<file path="src/rtl/move_display_ctrl_if.sv">
// Solver-result / button / display bundle for the move viewer.
// The master side drives solver results and raw buttons; the slave side drives the display.
interface move_display_ctrl_if #(
  parameter int MAX_MOVES = 31
);
  logic                     comp;
  logic [2*MAX_MOVES-1:0]   ord;
  logic [6:0]               num_moves;
  logic                     btn_next;
  logic                     btn_prev;
  logic [6:0]               seg;
  logic [3:0]               an;
  logic [6:0]               step_idx;
  logic                     last;

  modport master (output comp, ord, num_moves, btn_next, btn_prev,
                  input  seg, an, step_idx, last);
  modport slave  (input  comp, ord, num_moves, btn_next, btn_prev,
                  output seg, an, step_idx, last);
endinterface

</file>
<file path="src/rtl/move_display_ctrl.sv">
// Steps through a solved 8-puzzle move list with debounced next/prev buttons and
// shows direction letters plus the step number on a scanned 4-digit 7-segment display.

module move_btn_deb #(
  parameter int DEB_CYCLES = 16
) (
  input  logic clk,
  input  logic rst_n,
  input  logic raw_i,
  output logic press_o
);
  localparam int CW = $clog2(DEB_CYCLES) + 1;

  logic          s1_q, s2_q, acc_q, press_q;
  logic [CW-1:0] cnt_q;

  always_ff @(posedge clk) begin
    if (!rst_n) begin
      s1_q    <= 1'b1;
      s2_q    <= 1'b1;
      acc_q   <= 1'b1;
      press_q <= 1'b0;
      cnt_q   <= '0;
    end else begin
      s1_q    <= raw_i;
      s2_q    <= s1_q;
      press_q <= 1'b0;
      if (s2_q == acc_q) begin
        cnt_q <= '0;
      end else if (cnt_q == CW'(DEB_CYCLES - 1)) begin
        // Level has differed for DEB_CYCLES cycles: accept it; only presses emit events.
        cnt_q   <= '0;
        acc_q   <= s2_q;
        press_q <= ~s2_q;
      end else begin
        cnt_q <= cnt_q + 1'b1;
      end
    end
  end

  assign press_o = press_q;
endmodule

module move_display_ctrl #(
  parameter int MAX_MOVES  = 31,
  parameter int DEB_CYCLES = 16,
  parameter int SCAN_DIV   = 1024
) (
  input  logic               clk,
  input  logic               rst_n,
  move_display_ctrl_if.slave bus
);
  localparam int         SW   = $clog2(SCAN_DIV) + 1;
  localparam logic [6:0] MAXL = 7'(MAX_MOVES);

  localparam logic [6:0] G_U = 7'b0111110, G_P = 7'b1100111, G_D = 7'b0111101,
                         G_O = 7'b0011101, G_R = 7'b0000101, G_I = 7'b0110000,
                         G_L = 7'b0001110, G_E = 7'b1001111, G_N = 7'b0010101;

  typedef enum logic [1:0] {IDLE, SHOW, DONE} state_t;

  state_t                 state_q, state_d;
  logic [6:0]             step_q, step_d, len_q, len_d;
  logic [2*MAX_MOVES-1:0] ord_q, ord_d;
  logic [SW-1:0]          scan_q;
  logic [1:0]             dig_q;
  logic [6:0]             seg_q, seg_d;
  logic [3:0]             an_q, an_d;

  logic [1:0] raw, press;
  logic       ev_nx, ev_pv;

  assign raw = {bus.btn_prev, bus.btn_next};

  move_btn_deb #(.DEB_CYCLES(DEB_CYCLES)) u_deb [1:0] (
    .clk     (clk),
    .rst_n   (rst_n),
    .raw_i   (raw),
    .press_o (press)
  );

  // Coincident next+prev presses cancel each other.
  assign ev_nx = press[0] & ~press[1];
  assign ev_pv = press[1] & ~press[0];

  always_ff @(posedge clk) begin
    if (!rst_n) begin
      state_q <= IDLE;
      step_q  <= '0;
      len_q   <= '0;
      ord_q   <= '0;
    end else begin
      state_q <= state_d;
      step_q  <= step_d;
      len_q   <= len_d;
      ord_q   <= ord_d;
    end
  end

  always_comb begin
    state_d = state_q;
    step_d  = step_q;
    len_d   = len_q;
    ord_d   = ord_q;
    if (!bus.comp) begin
      state_d = IDLE;
      step_d  = '0;
    end else begin
      case (state_q)
        IDLE: begin
          ord_d = bus.ord;
          len_d = (bus.num_moves > MAXL) ? MAXL : bus.num_moves;
          if (len_d != '0) begin
            state_d = SHOW;
            step_d  = 7'd1;
          end else begin
            state_d = DONE;
            step_d  = '0;
          end
        end
        SHOW: begin
          if (ev_nx) begin
            if (step_q < len_q) step_d  = step_q + 7'd1;
            else                state_d = DONE;
          end else if (ev_pv && step_q > 7'd1) begin
            step_d = step_q - 7'd1;
          end
        end
        DONE: if (ev_pv && len_q != '0) state_d = SHOW;
        default: begin
          state_d = IDLE;
          step_d  = '0;
        end
      endcase
    end
  end

  function automatic logic [6:0] tens(input logic [6:0] v);
    logic [6:0] t;
    t = '0;
    for (int i = 1; i < 10; i++) if (v >= 7'(10 * i)) t = 7'(i);
    return t;
  endfunction

  function automatic logic [6:0] ones(input logic [6:0] v);
    return v - 7'd10 * tens(v);
  endfunction

  function automatic logic [6:0] dgl(input logic [6:0] d);
    case (d)
      7'd0: dgl = 7'b1111110;  7'd1: dgl = 7'b0110000;
      7'd2: dgl = 7'b1101101;  7'd3: dgl = 7'b1111001;
      7'd4: dgl = 7'b0110011;  7'd5: dgl = 7'b1011011;
      7'd6: dgl = 7'b1011111;  7'd7: dgl = 7'b1110000;
      7'd8: dgl = 7'b1111111;  7'd9: dgl = 7'b1111011;
      default: dgl = 7'b0000000;
    endcase
  endfunction

  logic [1:0]      mv;
  logic [3:0][6:0] digs;

  always_comb begin
    mv = 2'b00;
    for (int k = 0; k < MAX_MOVES; k++)
      if (step_q == 7'(k + 1)) mv = ord_q[2*k +: 2];
  end

  always_comb begin
    digs = '0;
    case (state_q)
      SHOW: begin
        case (mv)
          2'b00:   begin digs[3] = G_U; digs[2] = G_P; end
          2'b01:   begin digs[3] = G_D; digs[2] = G_O; end
          2'b10:   begin digs[3] = G_R; digs[2] = G_I; end
          default: begin digs[3] = G_L; digs[2] = G_E; end
        endcase
        digs[1] = dgl(tens(step_q));
        digs[0] = dgl(ones(step_q));
      end
      DONE: begin
        digs[3] = G_E;
        digs[2] = G_N;
        digs[1] = dgl(tens(len_q));
        digs[0] = dgl(ones(len_q));
      end
      default: digs = '0;
    endcase
    seg_d = digs[dig_q];
    an_d  = 4'b0001 << dig_q;
  end

  // seg and an share one register stage so the lit digit always gets its own pattern.
  always_ff @(posedge clk) begin
    if (!rst_n) begin
      scan_q <= '0;
      dig_q  <= '0;
      seg_q  <= '0;
      an_q   <= 4'b0001;
    end else begin
      seg_q <= seg_d;
      an_q  <= an_d;
      if (scan_q == SW'(SCAN_DIV - 1)) begin
        scan_q <= '0;
        dig_q  <= dig_q + 2'd1;
      end else begin
        scan_q <= scan_q + 1'b1;
      end
    end
  end

  assign bus.seg      = seg_q;
  assign bus.an       = an_q;
  assign bus.step_idx = step_q;
  assign bus.last     = (state_q == DONE);
endmodule
</file>
<file path="src/flat_wrapper.sv">
// flat-port wrapper written by rule: the top's interface ports become plain ports
module move_display_ctrl_flat 
#(
  parameter int MAX_MOVES  = 31,
  parameter int DEB_CYCLES = 16,
  parameter int SCAN_DIV   = 1024
)
  (clk, rst_n, bus_comp, bus_ord, bus_num_moves, bus_btn_next, bus_btn_prev, bus_seg, bus_an, bus_step_idx, bus_last);
  move_display_ctrl_if #(.MAX_MOVES(MAX_MOVES)) bus_i ();
  input  logic clk;
  input  logic rst_n;
  input wire logic [$bits(bus_i.comp)-1:0] bus_comp;
  input wire logic [$bits(bus_i.ord)-1:0] bus_ord;
  input wire logic [$bits(bus_i.num_moves)-1:0] bus_num_moves;
  input wire logic [$bits(bus_i.btn_next)-1:0] bus_btn_next;
  input wire logic [$bits(bus_i.btn_prev)-1:0] bus_btn_prev;
  output wire logic [$bits(bus_i.seg)-1:0] bus_seg;
  output wire logic [$bits(bus_i.an)-1:0] bus_an;
  output wire logic [$bits(bus_i.step_idx)-1:0] bus_step_idx;
  output wire logic [$bits(bus_i.last)-1:0] bus_last;
  assign bus_i.comp = bus_comp;
  assign bus_i.ord = bus_ord;
  assign bus_i.num_moves = bus_num_moves;
  assign bus_i.btn_next = bus_btn_next;
  assign bus_i.btn_prev = bus_btn_prev;
  assign bus_seg = bus_i.seg;
  assign bus_an = bus_i.an;
  assign bus_step_idx = bus_i.step_idx;
  assign bus_last = bus_i.last;
  move_display_ctrl #(.MAX_MOVES(MAX_MOVES), .DEB_CYCLES(DEB_CYCLES), .SCAN_DIV(SCAN_DIV)) u_core (.clk(clk), .rst_n(rst_n), .bus(bus_i));
endmodule
</file>
<file path="config.mk">
export PLATFORM = asap7
export DESIGN_NAME = move_display_ctrl_flat
export DESIGN_NICKNAME = d
export VERILOG_FILES = /design/src/rtl/move_display_ctrl_if.sv /design/src/rtl/move_display_ctrl.sv /design/src/flat_wrapper.sv
export SDC_FILE = /design/constraint.sdc
export NUM_CORES = 1
export LEC_CHECK = 0
export ABC_AREA = 1
export BUFFER_PORTS_ARGS = -buffer_cell BUFx3_ASAP7_75t_R
export CORE_ASPECT_RATIO = 0.7
export CORE_UTILIZATION = 27
export CORNER = BC
export DETAILED_ROUTE_END_ITERATION = 10
export PLACE_DENSITY = 0.5
export SYNTH_ARGS = -nofsm -noshare
export SYNTH_HDL_FRONTEND = slang
export SYNTH_SLANG_ARGS = --single-unit
</file>
<file path="constraint.sdc">
# times in ps, capacitances in fF
create_clock -name clk -period 355 [get_ports clk]
set_input_delay 35.5 -clock clk [delete_from_list [all_inputs] [get_ports clk]]
set_output_delay 35.5 -clock clk [all_outputs]
set_load 1 [all_outputs]
</file>
---- Word-level counts from Yosys, hierarchy flattened ----
Memories as Yosys holds them, arrays and structs flattened.
Index checks and enable logic that the tools add are counted.
storage, ports and cells
  flip-flop bits (word level) ............. 120
  latch bits .............................. 0
  input port bits ......................... 74
  ROM bits ................................ 448
  logic and storage cells ................. 203
  memories kept ........................... 4
  RAM bits ................................ 0
  output and inout port bits .............. 19
memory list
  name             depth  width  rd ports  clocked after memory_dff  write ports  RTL line                  source
  (no name shown)  16     7      1         0                         0            move_display_ctrl.sv:150  case (d)
  (no name shown)  16     7      1         0                         0            move_display_ctrl.sv:150
  (no name shown)  16     7      1         0                         0            move_display_ctrl.sv:150
  (no name shown)  16     7      1         0                         0            move_display_ctrl.sv:150
cells by class
  eq/ne operators ......................... 45
  multiply operators ...................... 2
  $add $sub $neg .......................... 8
  magnitude comparators ................... 22
  bitwise operators ....................... 12
  div/mod/pow operators ................... 0
  multiplexer cells ....................... 70
  shifts and indexed selects .............. 1
  reduce and logical (&&, ||, !) cells .... 21
operators by type and width
  operator                 number
  $mux W7                  19
  $eq A7 B5 Y1 const B     16
  $mux W2                  37
  $eq A7 B4 Y1 const B     8
  $pmux W28 S2             1
  $ge A7 B6 Y1 const B     6
  $ge A7 B7 Y1 const B     6
  $pmux W13 S3             1
  $eq A7 B3 Y1 const B     4
  $ge A7 B5 Y1 const B     4
  $pmux W7 S3              1
  $bmux W7 S2              1
  $eq A7 B2 Y1 const B     2
  $ge A7 B4 Y1 const B     2
  $mul A3 B7 Y6 const A    2
  $reduce_bool A7 Y1       2
  $sub A7 B7 Y7            2
  $logic_not A3 Y1         4
  $mux W3                  4
  $reduce_or A3 Y1         4
  $add A11 B1 Y11 const B  1
  $eq A11 B10 Y1 const B   1
  $add A5 B1 Y5 const B    2
  $eq A5 B4 Y1 const B     2
  26 further kinds         49

---- Longest topological paths before layout ----
Gate-level depths: netlist of run 1.
  word-level depth ........................ 37
  gate-level depth with buffers ........... 22
  gate-level depth less buffers ........... 21

---- Hierarchy ----
A second synthesis of run 1 with hierarchy kept.
unflattened totals
  cells, all modules ...................... 923
  area total of the unflattened synthesis .. 110.662 um^2
by module, submodules not included
  module             area an instance (um^2)  instances  cells each  seq. area each (um^2)
  move_display_ctrl  99.552                   1          847         29.160
  move_btn_deb       5.555                    2          38          2.624

---- Worst setup path before layout of run 1 ----
OpenSTA, ideal clock, no wires.
  path type ............................... register to register
  from .................................... reg u_core.step_q[2] (netlist: u_core.bus.step_idx[2])
  to ...................................... reg u_core.seg_q[5] (netlist: u_core.bus.seg[5])
  stages on the path, launching flop included .. 21
  library setup time ...................... 15.1 ps
  data required time ...................... 339.9 ps
  data arrival time ....................... 383.9 ps
  clock period less this slack ............ 399.0 ps
  path buffers ............................ 1
  setup slack ............................. -44.0 ps
  path through ............................ DFFHQNx1 BUFx6f NAND2x2 INVx3 AO21x1 OA21x2 NOR3x1 OA21x2 OAI21x1 AND2x4 XOR2x2 FAx1 INVx1 AO21x1 INVx1 AND3x4 INVx2 AO21x1 NAND2x1 AO21x1 OA21x2
on the way
  longest elaborated chain between the ends .. 37
  elaborated cells between the ends (all ways) .. 95
  classes of those cells .................. add/sub (1); mul (1); order compare (9); eq/ne (33); mux (47); reduce/logical (2); memory (2)
RTL lines
  what                                                                   RTL line                  source
  from (decl)                                                            move_display_ctrl.sv:63   logic [6:0] step_q, step_d, len_q, len_d;
  from (signal assigned)                                                 move_display_ctrl.sv:94   step_q <= step_d;
  parallel branches: the longest is 34 deep, another holds $ge A7 B4 Y1  n/a
  $pmux W28 S2 *                                                         move_display_ctrl.sv:171  case (state_q)
  $bmux W7 S2 *                                                          move_display_ctrl.sv:190  seg_d = digs[dig_q];
  $mux W7 (not written as such) *                                        move_display_ctrl.sv:190
  to (signal assigned)                                                   move_display_ctrl.sv:202  seg_q <= seg_d;
  to (decl)                                                              move_display_ctrl.sv:67   logic [6:0] seg_q, seg_d;
Mark *: on every way between the ends. The select of a mux whose other input is x is not followed.
A chain may end at the register's enable or synchronous reset.

---- Worst setup path in the final report of run 1 ----
  from .................................... reg u_core.step_q[6] (netlist: u_core.bus.step_idx[6])
  to ...................................... reg u_core.seg_q[4] (netlist: u_core.bus.seg[4])
The elaborated chain is that of the path after synthesis.

==> results of run 1 <==
-- stage by stage --
step	total power, mW	instance area [sq um]	setup WS (ps)
finish	1.74	129	-9.23
global route	1.78	129	-20.4
CTS	1.75	128	-8.64
detailed placement	0.844	115	-11.4
global placement	0.844	115	-7.97
floorplan	0.783	102	-41.9
-- worst paths after layout --
| path | startpoint | end | slack [ps] | cells after the start |
|---|---|---|---|---|
| worst max register to register | u_core.bus.step_idx[6] | u_core.bus.seg[4] | -9 | 19 |
| worst min register to register | u_core.u_deb[0].s1_q | u_core.u_deb[0].s2_q | 27 | 1 |
| worst min-delay path | bus_btn_prev | u_core.u_deb[1].s1_q | 2 | 3 |
| worst max-delay path | u_core.bus.step_idx[6] | u_core.bus.seg[4] | -9 | 19 |
-- sequential cells by signal (all words and copies together), names as in the netlist, 4 cells and up --
| signal | flops |
|---|---|
| u_core.len_q | 5 |
| u_core.bus.seg | 7 |
| u_core.scan_q | 11 |
| u_core.bus.step_idx | 7 |
| u_core.bus.an | 4 |
| u_core.u_deb.cnt_q | 10 |
| u_core.ord_q | 62 |
-- final cells by class --
type	instances	area, sq um
well taps	118	3.44
multi-input cells	548	56.5
inverters	154	7.14
clock buffers	24	7.23
fillers	1810	240
clock inverters	8	1.24
repair buffers	229	19.1
flip-flops and latches	118	34.4
-- critical path, cell delays in order, from the launching register on --
cell and delay [ps]:
DFFHQNx1 48, AND2x4 21, NAND2x2 7, INVx2 7, AND3x4 19, NOR3x1 11
OA21x2 18, OAI21x1 14, AND3x1 24, FAx1 20, FAx1 44, BUFx3 21
NOR2x1 7, INVx1 10, AND3x4 21, INVx4 8, OAI21x1 7, AO21x1 15
AO21x1 16, AO21x2 18
-- synthesized netlist by cell type, drive strengths merged (4+ instances only) --
master  number  area share (%)
XOR2         6            0.96
AOI21       29             3.3
AND2        37             3.4
INV        154             7.0
BUF         39             3.8
OA211       15             1.7
NOR3         6            0.94
OR4         14             1.4
AO221        4            0.57
OR5          4            0.46
AO21        63             5.4
OA21       145              15
DFFHQN     118              34
NAND2       51             4.7
AND4         8            0.80
AO32         7            0.80
FA           4            0.80
OAI21       21             2.4
NOR2        53             4.8
AND3        59             5.3
NAND3        8             1.3
-- kinds of logic after synthesis --
kind of cell	Yosys count
flops	118
fa+ha+maj	4
xor+xnor	8
simple gates	244
buf+inv	193
compound gates	292
-- power breakdown --
| part | switching (mW) | total [mW] | internal [mW] |
|---|---|---|---|
| sequential | 0.0158 | 0.557 | 0.541 |
| clock | 0.285 | 0.888 | 0.603 |
| combinational | 0.141 | 0.295 | 0.154 |
-- what timing repair did --
action,4_1_cts,5_1_grt
setup buffers,3,1
endpoints found under the hold margin,64,8
hold buffers,69,8
gates resized for setup,1,0
endpoints found under the setup margin,4,6
pin swaps,8,2
-- routing by layer --
layer  GRT usage, %  share of wire, %  vias to the layer above
M7                0                 0                        -
M3             11.6                42                      369
M4             1.94               6.6                       68
M2             18.0                49                     4390
M6                0                 0                        0
M5             1.68               2.6                        0
M1                -                 -                     3273
==> impl_results.md, run 1 <==
- Critical path data required time: 406 ps
- First-pass GRT wire length: 3930 um
- CP max FO: 4
- Total of max-cap violations: 0
- Placed Cells: 1086
- DRC: 0
- Sum Neg Setup Slack: -24.1 ps
- CP Capture Type: flip-flop
- Starting density of the core: 27.6%
- Unrepaired setup endpoints after global routing: yes
- Ys async rst share: 0%
- WL/cell: 2.15 um
- CTS clk-pin slew, worst paths: 10 ps
- Syn_nets: 937
- Worst skew pair latency: 60 ps
- Leading cell types in the layout, fill and taps excluded: BUFx3 (149), OA21x2 (145), INVx1 (142), DFFHQNx1 (117), BUFx2 (79)
- M2 WL: 1250 um
- Min Hold Slack: 1.93 ps
- Worst vdd ir: 4550 uV
- Max-slew headroom: 48.6%
- Cell area after synthesis: 102 sq um
- Unique masters post-synth: 44
- # setup viols final: 5
- Grt ovf: 0
- Commonest non-fill, non-tap cell in the layout: BUFx3
- Initial DRC Count: 193
- Synth Instances: 859
- Proportion of layout cells with a drive suffix above 1: 45.8%
- Final worst slack: -9.23 ps
- Status: finished with violations
- Min Tclk post-route: 364 ps
- Largest family of logic cells by synthesized area: compound AO/OA/AOI/OAI gates
- Detailed Route WL: 2580 um
- Clock Tree Root: BUFx8
- Tcrit/Tclk final: 103%
- Pin count of the biggest net entering global routing: 55
- Worst Path Arrival: 415 ps
- Hold Vio Cnt, Final: 0
- Violated checks: negative setup slack
- Post-Syn Area per Cell: 0.119 sq um
- Nets: 1146
- Max Slew Vio Count: 0
- Worst clock skew: 5.85 ps
- Vias: 8100
- Compound-cell area share of the yosys netlist: 30.0%
- WL M3: 1090 um
- Max Root-Sink Buffers: 2
- Tot GR Track Use: 6.75%
- Critical path type: reg -> reg
- Die ar.: 460 sq um
- Finished Layout Cells: 1199
- Rows: 59
- Routed vias/inst: 6.76
- Post-DRT Antenna Nets: 0
- CTS tree: built
- Adder-Cell Fraction of Synth Area: 0.801%
- Antenna diodes: 0
- Leakage: 89.2 nW
- Die Width: 25.2 um
- Total number of yosys warnings: 1
- Simple-gate area share of the yosys netlist: 23.4%
- Die H: 18.3 um
- Vias in the first global route: 7459
- WL M4: 170 um
- Sink Count: 118
- Area growth syn-to-layout: 26.7%
- Num CTS Buffers: 17
- Slew @ Worst Pin: 164 ps
- Htree depth: 4
- Hold Crit Class: in -> reg
- Port Buffers: 92
- CORE AREA: 369 sq um
- Routability Congestion: 0.566
- XOR/XNOR Fraction of Synth Area: 1.27%
- Ports: 93
- Crit path launch type: flip-flop
- Synthesized flop and latch total: 118
- Fmax achieved: 2750 MHz
- Total iterations of the first detailed-routing run: 3
- Fin util: 35.0%
- Final HPWL DP: 1990 um
- Seq/Total Area, Yosys: 33.8%
- PwrDens: 13500 mW/mm^2
- Main synth FF type: DFFHQNx1
(Power assumes the default switching activity.)
==> inputs of run 2 (changes only) <==
--- a/config.mk
+++ b/config.mk
@@ -12,6 +12,7 @@
 export CORNER = BC
 export DETAILED_ROUTE_END_ITERATION = 10
 export PLACE_DENSITY = 0.5
+export SKIP_CTS_REPAIR_TIMING = 1
 export SYNTH_ARGS = -nofsm -noshare
 export SYNTH_HDL_FRONTEND = slang
 export SYNTH_SLANG_ARGS = --single-unit
==> impl_results.md, run 2 (synthesis gave the netlist of run 1 again) <==
- Die H: 18.3 um (unchanged)
- Status: finished with violations (unchanged)
- Max reg flops: 62 (unchanged)
- Tcrit/Tclk final: 103% (about the same)
- Placed Area: 115 sq um (unchanged)
- Ports: 93 (unchanged)
- Worst skew pair latency: 59 ps (was 60 ps)
- Critical path data required time: 406 ps (about the same)
- Setup slack, reg-to-reg: -10 ps (was -9 ps)
- Vias: 8041 (was 8100)
- CP Capture Type: flip-flop (unchanged)
- Starting density of the core: 27.6% (unchanged)
- Post-DRT Antenna Nets: 0 (unchanged)
- Worst vdd ir: 4550 uV (about the same)
- Final worst slack: -9.94 ps (was -9.23 ps)
- Violated checks: negative setup slack (unchanged)
- Port Buffers: 92 (unchanged)
- Worst slack, placed: -11.4 ps (unchanged)
- Final HPWL DP: 1990 um (unchanged)
- Total iterations of the first detailed-routing run: 3 (unchanged)
- # setup viols final: 5 (unchanged)
- Hold Crit Class: in -> reg (unchanged)
- Total of max-cap violations: 0 (unchanged)
- Placed Cells: 1086 (unchanged)
- Max Root-Sink Buffers: 2 (unchanged)
- Biggest register: u_core.ord_q (unchanged)
- CORE AREA: 369 sq um (unchanged)
- Grt ovf: 0 (unchanged)
- Worst clock skew: 5.69 ps (was 5.85 ps)
- Num CTS Buffers: 17 (unchanged)
- Unrepaired setup endpoints after global routing: yes (unchanged)
- Fillers: 1816 (was 1810)
- CTS tree: built (unchanged)
- Tot GR Track Use: 6.65% (was 6.75%)
- Fin util: 34.9% (was 35.0%)
- Rows: 59 (unchanged)
- Clock Tree Root: BUFx8 (unchanged)
- WL/cell: 2.15 um (about the same)
- Pin count of the biggest net entering global routing: 55 (unchanged)
- First-pass GRT wire length: 3840 um (was 3930 um)
- Hold Vio Cnt, Final: 0 (unchanged)
- Nets: 1143 (was 1146)
- Htree depth: 4 (unchanged)
- Critical path type: reg -> reg (unchanged)
- Sink Count: 118 (unchanged)
- Commonest non-fill, non-tap cell in the layout: BUFx3 (unchanged)
- Crit path launch type: flip-flop (unchanged)
- CTS clk-pin slew, worst paths: 10 ps (about the same)
- Initial DRC Count: 177 (was 193)
- Slew @ Worst Pin: 160 ps (was 164 ps)
- Largest regs: u_core.ord_q: 62 flops, u_core.scan_q: 11 flops, u_core.u_deb.cnt_q: 10 flops (unchanged)
- Max-slew headroom: 50.1% (was 48.6%)
- PwrDens: 13500 mW/mm^2 (about the same)
- Finished Cell Area: 129 sq um (about the same)
- Die Width: 25.2 um (unchanged)
- Sum Neg Setup Slack: -24.4 ps (was -24.1 ps)
- CP max FO: 4 (unchanged)
- Area growth syn-to-layout: 26.5% (was 26.7%)
- Routed vias/inst: 6.72 (was 6.76)
- Routability Congestion: 0.566 (unchanged)
- Proportion of layout cells with a drive suffix above 1: 45.6% (was 45.8%)
- Vias in the first global route: 7092 (was 7459)
- Worst Path Arrival: 416 ps (was 415 ps)
- Max Slew Vio Count: 0 (unchanged)
- Leading cell types in the layout, fill and taps excluded: BUFx3 (148), OA21x2 (145), INVx1 (142), DFFHQNx1 (117), BUFx2 (76) (was BUFx3 (149), OA21x2 (145), INVx1 (142), DFFHQNx1 (117), BUFx2 (79))
- DRC: 0 (unchanged)
- Die ar.: 460 sq um (unchanged)
- Detailed Route WL: 2570 um (was 2580 um)
- Leakage: 89.1 nW (was 89.2 nW)
- Finished Layout Cells: 1196 (was 1199)
- Fmax achieved: 2740 MHz (was 2750 MHz)
- Antenna diodes: 0 (unchanged)
- Min Tclk post-route: 365 ps (was 364 ps)
-- run 2: cell types whose count changed in the layout (fill, tap and decap cells not counted), sizes merged --
cell and change:
BUF -3
-- run 2: routing by layer --
layer,wire [um],track usage (%),up-vias
M3,1090,11.2,337
M4,156,1.99,70
M6,0,0,0
M5,68,1.63,0
M2,1260,17.9,4366
M1,-,-,3268
M7,0,0,-
-- run 2: area by class of cell --
class                      instances  area, sq um  share of cell area, %
multi-input combinational        548         56.5                   43.9
inverter                         154         7.14                   5.54
timing repair buffer             226         18.9                   14.7
clock inverter                     8         1.24                  0.961
sequential                       118         34.4                   26.7
tap                              118         3.44                   2.67
clock buffer                      24         7.23                   5.61
-- run 2: worst paths after layout --
kind                                             start                   end  depth (start not counted)
worst max-delay path            u_core.bus.step_idx[6]     u_core.bus.seg[4]                         19
worst min-delay path                       bus_ord[10]      u_core.ord_q[10]                          3
worst max register to register  u_core.bus.step_idx[6]     u_core.bus.seg[4]                         19
worst min register to register    u_core.u_deb[0].s1_q  u_core.u_deb[0].s2_q                          1
-- run 2: power by group --
group,internal (mW),switching (mW),leakage [nW]
Sequential,0.541,0.0158,18.9
Combinational,0.154,0.141,62.2
Clock,0.603,0.284,7.95
-- run 2: worst max-delay path: stages, from the launching register on --
cell and delay [ps]:
DFFHQNx1 48, AND2x4 21, NAND2x2 7, INVx2 7, AND3x4 19, NOR3x1 11
OA21x2 18, OAI21x1 14, AND3x1 24, FAx1 20, FAx1 44, BUFx3 22
NOR2x1 8, INVx1 10, AND3x4 21, INVx4 8, OAI21x1 7, AO21x1 15
AO21x1 16, AO21x2 18
-- run 2: stage by stage --
step	power, mW	hold slack (ps)
floorplan	0.783	30.4
global placement	0.844	31.1
detailed placement	0.844	30.9
CTS	1.73	-12.4
global route	1.78	-0.208
finish	1.74	1.96
==> inputs of run 3 (changes only) <==
--- a/config.mk
+++ b/config.mk
@@ -12,6 +12,7 @@
 export CORNER = BC
 export DETAILED_ROUTE_END_ITERATION = 10
 export PLACE_DENSITY = 0.5
+export RECOVER_POWER = 100
 export SKIP_CTS_REPAIR_TIMING = 1
 export SYNTH_ARGS = -nofsm -noshare
 export SYNTH_HDL_FRONTEND = slang
==> impl_results.md, run 3 (synthesis gave the netlist of run 1 again) <==
- Status: finished with violations (unchanged)
- Violated checks: negative setup slack (unchanged)
- Routed vias/inst: 6.70 (was 6.72)
- Max reg flops: 62 (unchanged)
- Post-DRT Antenna Nets: 0 (unchanged)
- Crit path launch type: flip-flop (unchanged)
- CTS tree: built (unchanged)
- Comb power frac: 16.8% (was 16.9%)
- CTS clk-pin slew, worst paths: 10 ps (about the same)
- Biggest register: u_core.ord_q (unchanged)
- Vias: 8017 (was 8041)
- Initial DRC Count: 183 (was 177)
- CP max FO: 4 (unchanged)
- Largest regs: u_core.ord_q: 62 flops, u_core.scan_q: 11 flops, u_core.u_deb.cnt_q: 10 flops (unchanged)
- Pint: 1.30 mW (about the same)
- Proportion of layout cells with a drive suffix above 1: 45.5% (was 45.6%)
- Tot GR Track Use: 6.65% (unchanged)
- Unrepaired setup endpoints after global routing: yes (unchanged)
- DRC: 0 (unchanged)
- Vias in the first global route: 7092 (unchanged)
- Final HPWL DP: 1990 um (unchanged)
- Slew @ Worst Pin: 191 ps (was 160 ps)
- Htree depth: 4 (unchanged)
- Grt ovf: 0 (unchanged)
- Max Slew Vio Count: 0 (unchanged)
- WL/cell: 2.14 um (was 2.15 um)
- CP Capture Type: flip-flop (unchanged)
- Die Width: 25.2 um (unchanged)
- CORE AREA: 369 sq um (unchanged)
- Leakage: 88.2 nW (was 89.1 nW)
- Pin count of the biggest net entering global routing: 55 (unchanged)
- Worst slack, placed: -11.4 ps (unchanged)
- Sum Neg Setup Slack: -24.5 ps (was -24.4 ps)
- Fin util: 34.8% (was 34.9%)
- Total iterations of the first detailed-routing run: 4 (was 3)
- Cells on Worst Hold Path: 3 (unchanged)
- Worst vdd ir: 4560 uV (was 4550 uV)
- Max-slew headroom: 40.2% (was 50.1%)
- Clk pwr share: 51.1% (was 51.0%)
- R2R cell count: 19 (unchanged)
- Antenna diodes: 0 (unchanged)
- First-pass GRT wire length: 3840 um (unchanged)
- Starting density of the core: 27.6% (unchanged)
- Fmax achieved: 2740 MHz (about the same)
- Worst skew pair latency: 60 ps (was 59 ps)
- Total of max-cap violations: 0 (unchanged)
- Worst clock skew: 6.08 ps (was 5.69 ps)
- Sink Count: 118 (unchanged)
- Area growth syn-to-layout: 26.1% (was 26.5%)
- Ports: 93 (unchanged)
- Critical path type: reg -> reg (unchanged)
- # setup viols final: 5 (unchanged)
- Clock Tree Root: BUFx8 (unchanged)
- Tcrit/Tclk final: 103% (about the same)
- Die ar.: 460 sq um (unchanged)
- Worst Path Arrival: 416 ps (about the same)
- Min Tclk post-route: 365 ps (about the same)
- Sequential Power Share: 32.1% (was 32.0%)
- Critical path data required time: 406 ps (about the same)
- Setup slack, reg-to-reg: -10 ps (about the same)
- Max Root-Sink Buffers: 2 (unchanged)
- Die H: 18.3 um (unchanged)
- Nets: 1143 (unchanged)
- PwrDens: 13500 mW/mm^2 (about the same)
- Rows: 59 (unchanged)
- P_sw: 441 uW (about the same)
- Placed Cells: 1086 (unchanged)
- Leading cell types in the layout, fill and taps excluded: OA21x2 (145), INVx1 (143), BUFx3 (129), DFFHQNx1 (117), BUFx2 (97) (was BUFx3 (148), OA21x2 (145), INVx1 (142), DFFHQNx1 (117), BUFx2 (76))
- Finished Layout Cells: 1196 (unchanged)
- Final worst slack: -9.82 ps (was -9.94 ps)
- Net Sw Frac: 25.4% (was 25.3%)
- Detailed Route WL: 2560 um (was 2570 um)
- Num CTS Buffers: 17 (unchanged)
- Port Buffers: 92 (unchanged)
- Commonest non-fill, non-tap cell in the layout: OA21x2 (was BUFx3)
- Hold Crit Class: in -> reg (unchanged)
- Routability Congestion: 0.566 (unchanged)
- Hold Vio Cnt, Final: 0 (unchanged)
-- run 3: cell count changes in the layout (fill, tap and decap cells not counted) --
cell / delta
BUFx3: -19
BUFx2: +21
BUFx6f: -2
INVx2: -1
INVx1: +1
-- run 3: power by group through the flow --
stage,clock (mW),sequential [mW],combinational (mW)
finish,0.888,0.557,0.292
global placement,0,0.571,0.274
detailed placement,0,0.571,0.273
CTS,0.898,0.558,0.274
global route,0.916,0.558,0.307
floorplan,0,0.569,0.215
-- run 3: routing by layer --
metal  wire [um]  GRT usage, %  up-vias
M3          1080          11.2      366
M6             0             0        0
M2          1240          17.9     4312
M4           169          1.99       71
M1             -             -     3268
M5            63          1.63        0
M7             0             0        -
-- run 3: per-stage QoR --
step	total power, mW	hold slack, ps	instance area (sq um)
after global placement	0.844	31.1	115
after detailed placement	0.844	30.9	115
after global routing	1.78	-0.208	128
final	1.74	1.90	128
after CTS	1.73	-12.4	123
after floorplan	0.783	30.4	102
-- run 3: path summary, 6_finish.rpt --
| kind | start | end |
|---|---|---|
| max | u_core.bus.step_idx[6] | u_core.bus.seg[4] |
| min | bus_ord[10] | u_core.ord_q[10] |
| max reg2reg | u_core.bus.step_idx[6] | u_core.bus.seg[4] |
| min reg2reg | u_core.u_deb[0].s1_q | u_core.u_deb[0].s2_q |
-- run 3: area by class of cell --
| class | count | area [sq um] |
|---|---|---|
| flip-flops and latches | 118 | 34.4 |
| clock inverters | 8 | 1.24 |
| fillers | 1814 | 241 |
| well taps | 118 | 3.44 |
| multi-input cells | 548 | 56.5 |
| repair buffers | 226 | 18.5 |
| inverters | 154 | 7.13 |
| clock buffers | 24 | 7.23 |
-- run 3: critical path, cell delays in order (launching register included) --
cell,delay (ps)
DFFHQNx1,48
AND2x4,21
NAND2x2,7
INVx2,7
AND3x4,19
NOR3x1,11
OA21x2,18
OAI21x1,14
AND3x1,24
FAx1,20
FAx1,44
BUFx3,22
NOR2x1,8
INVx1,10
AND3x4,21
INVx4,8
OAI21x1,7
AO21x1,15
AO21x1,16
AO21x2,17
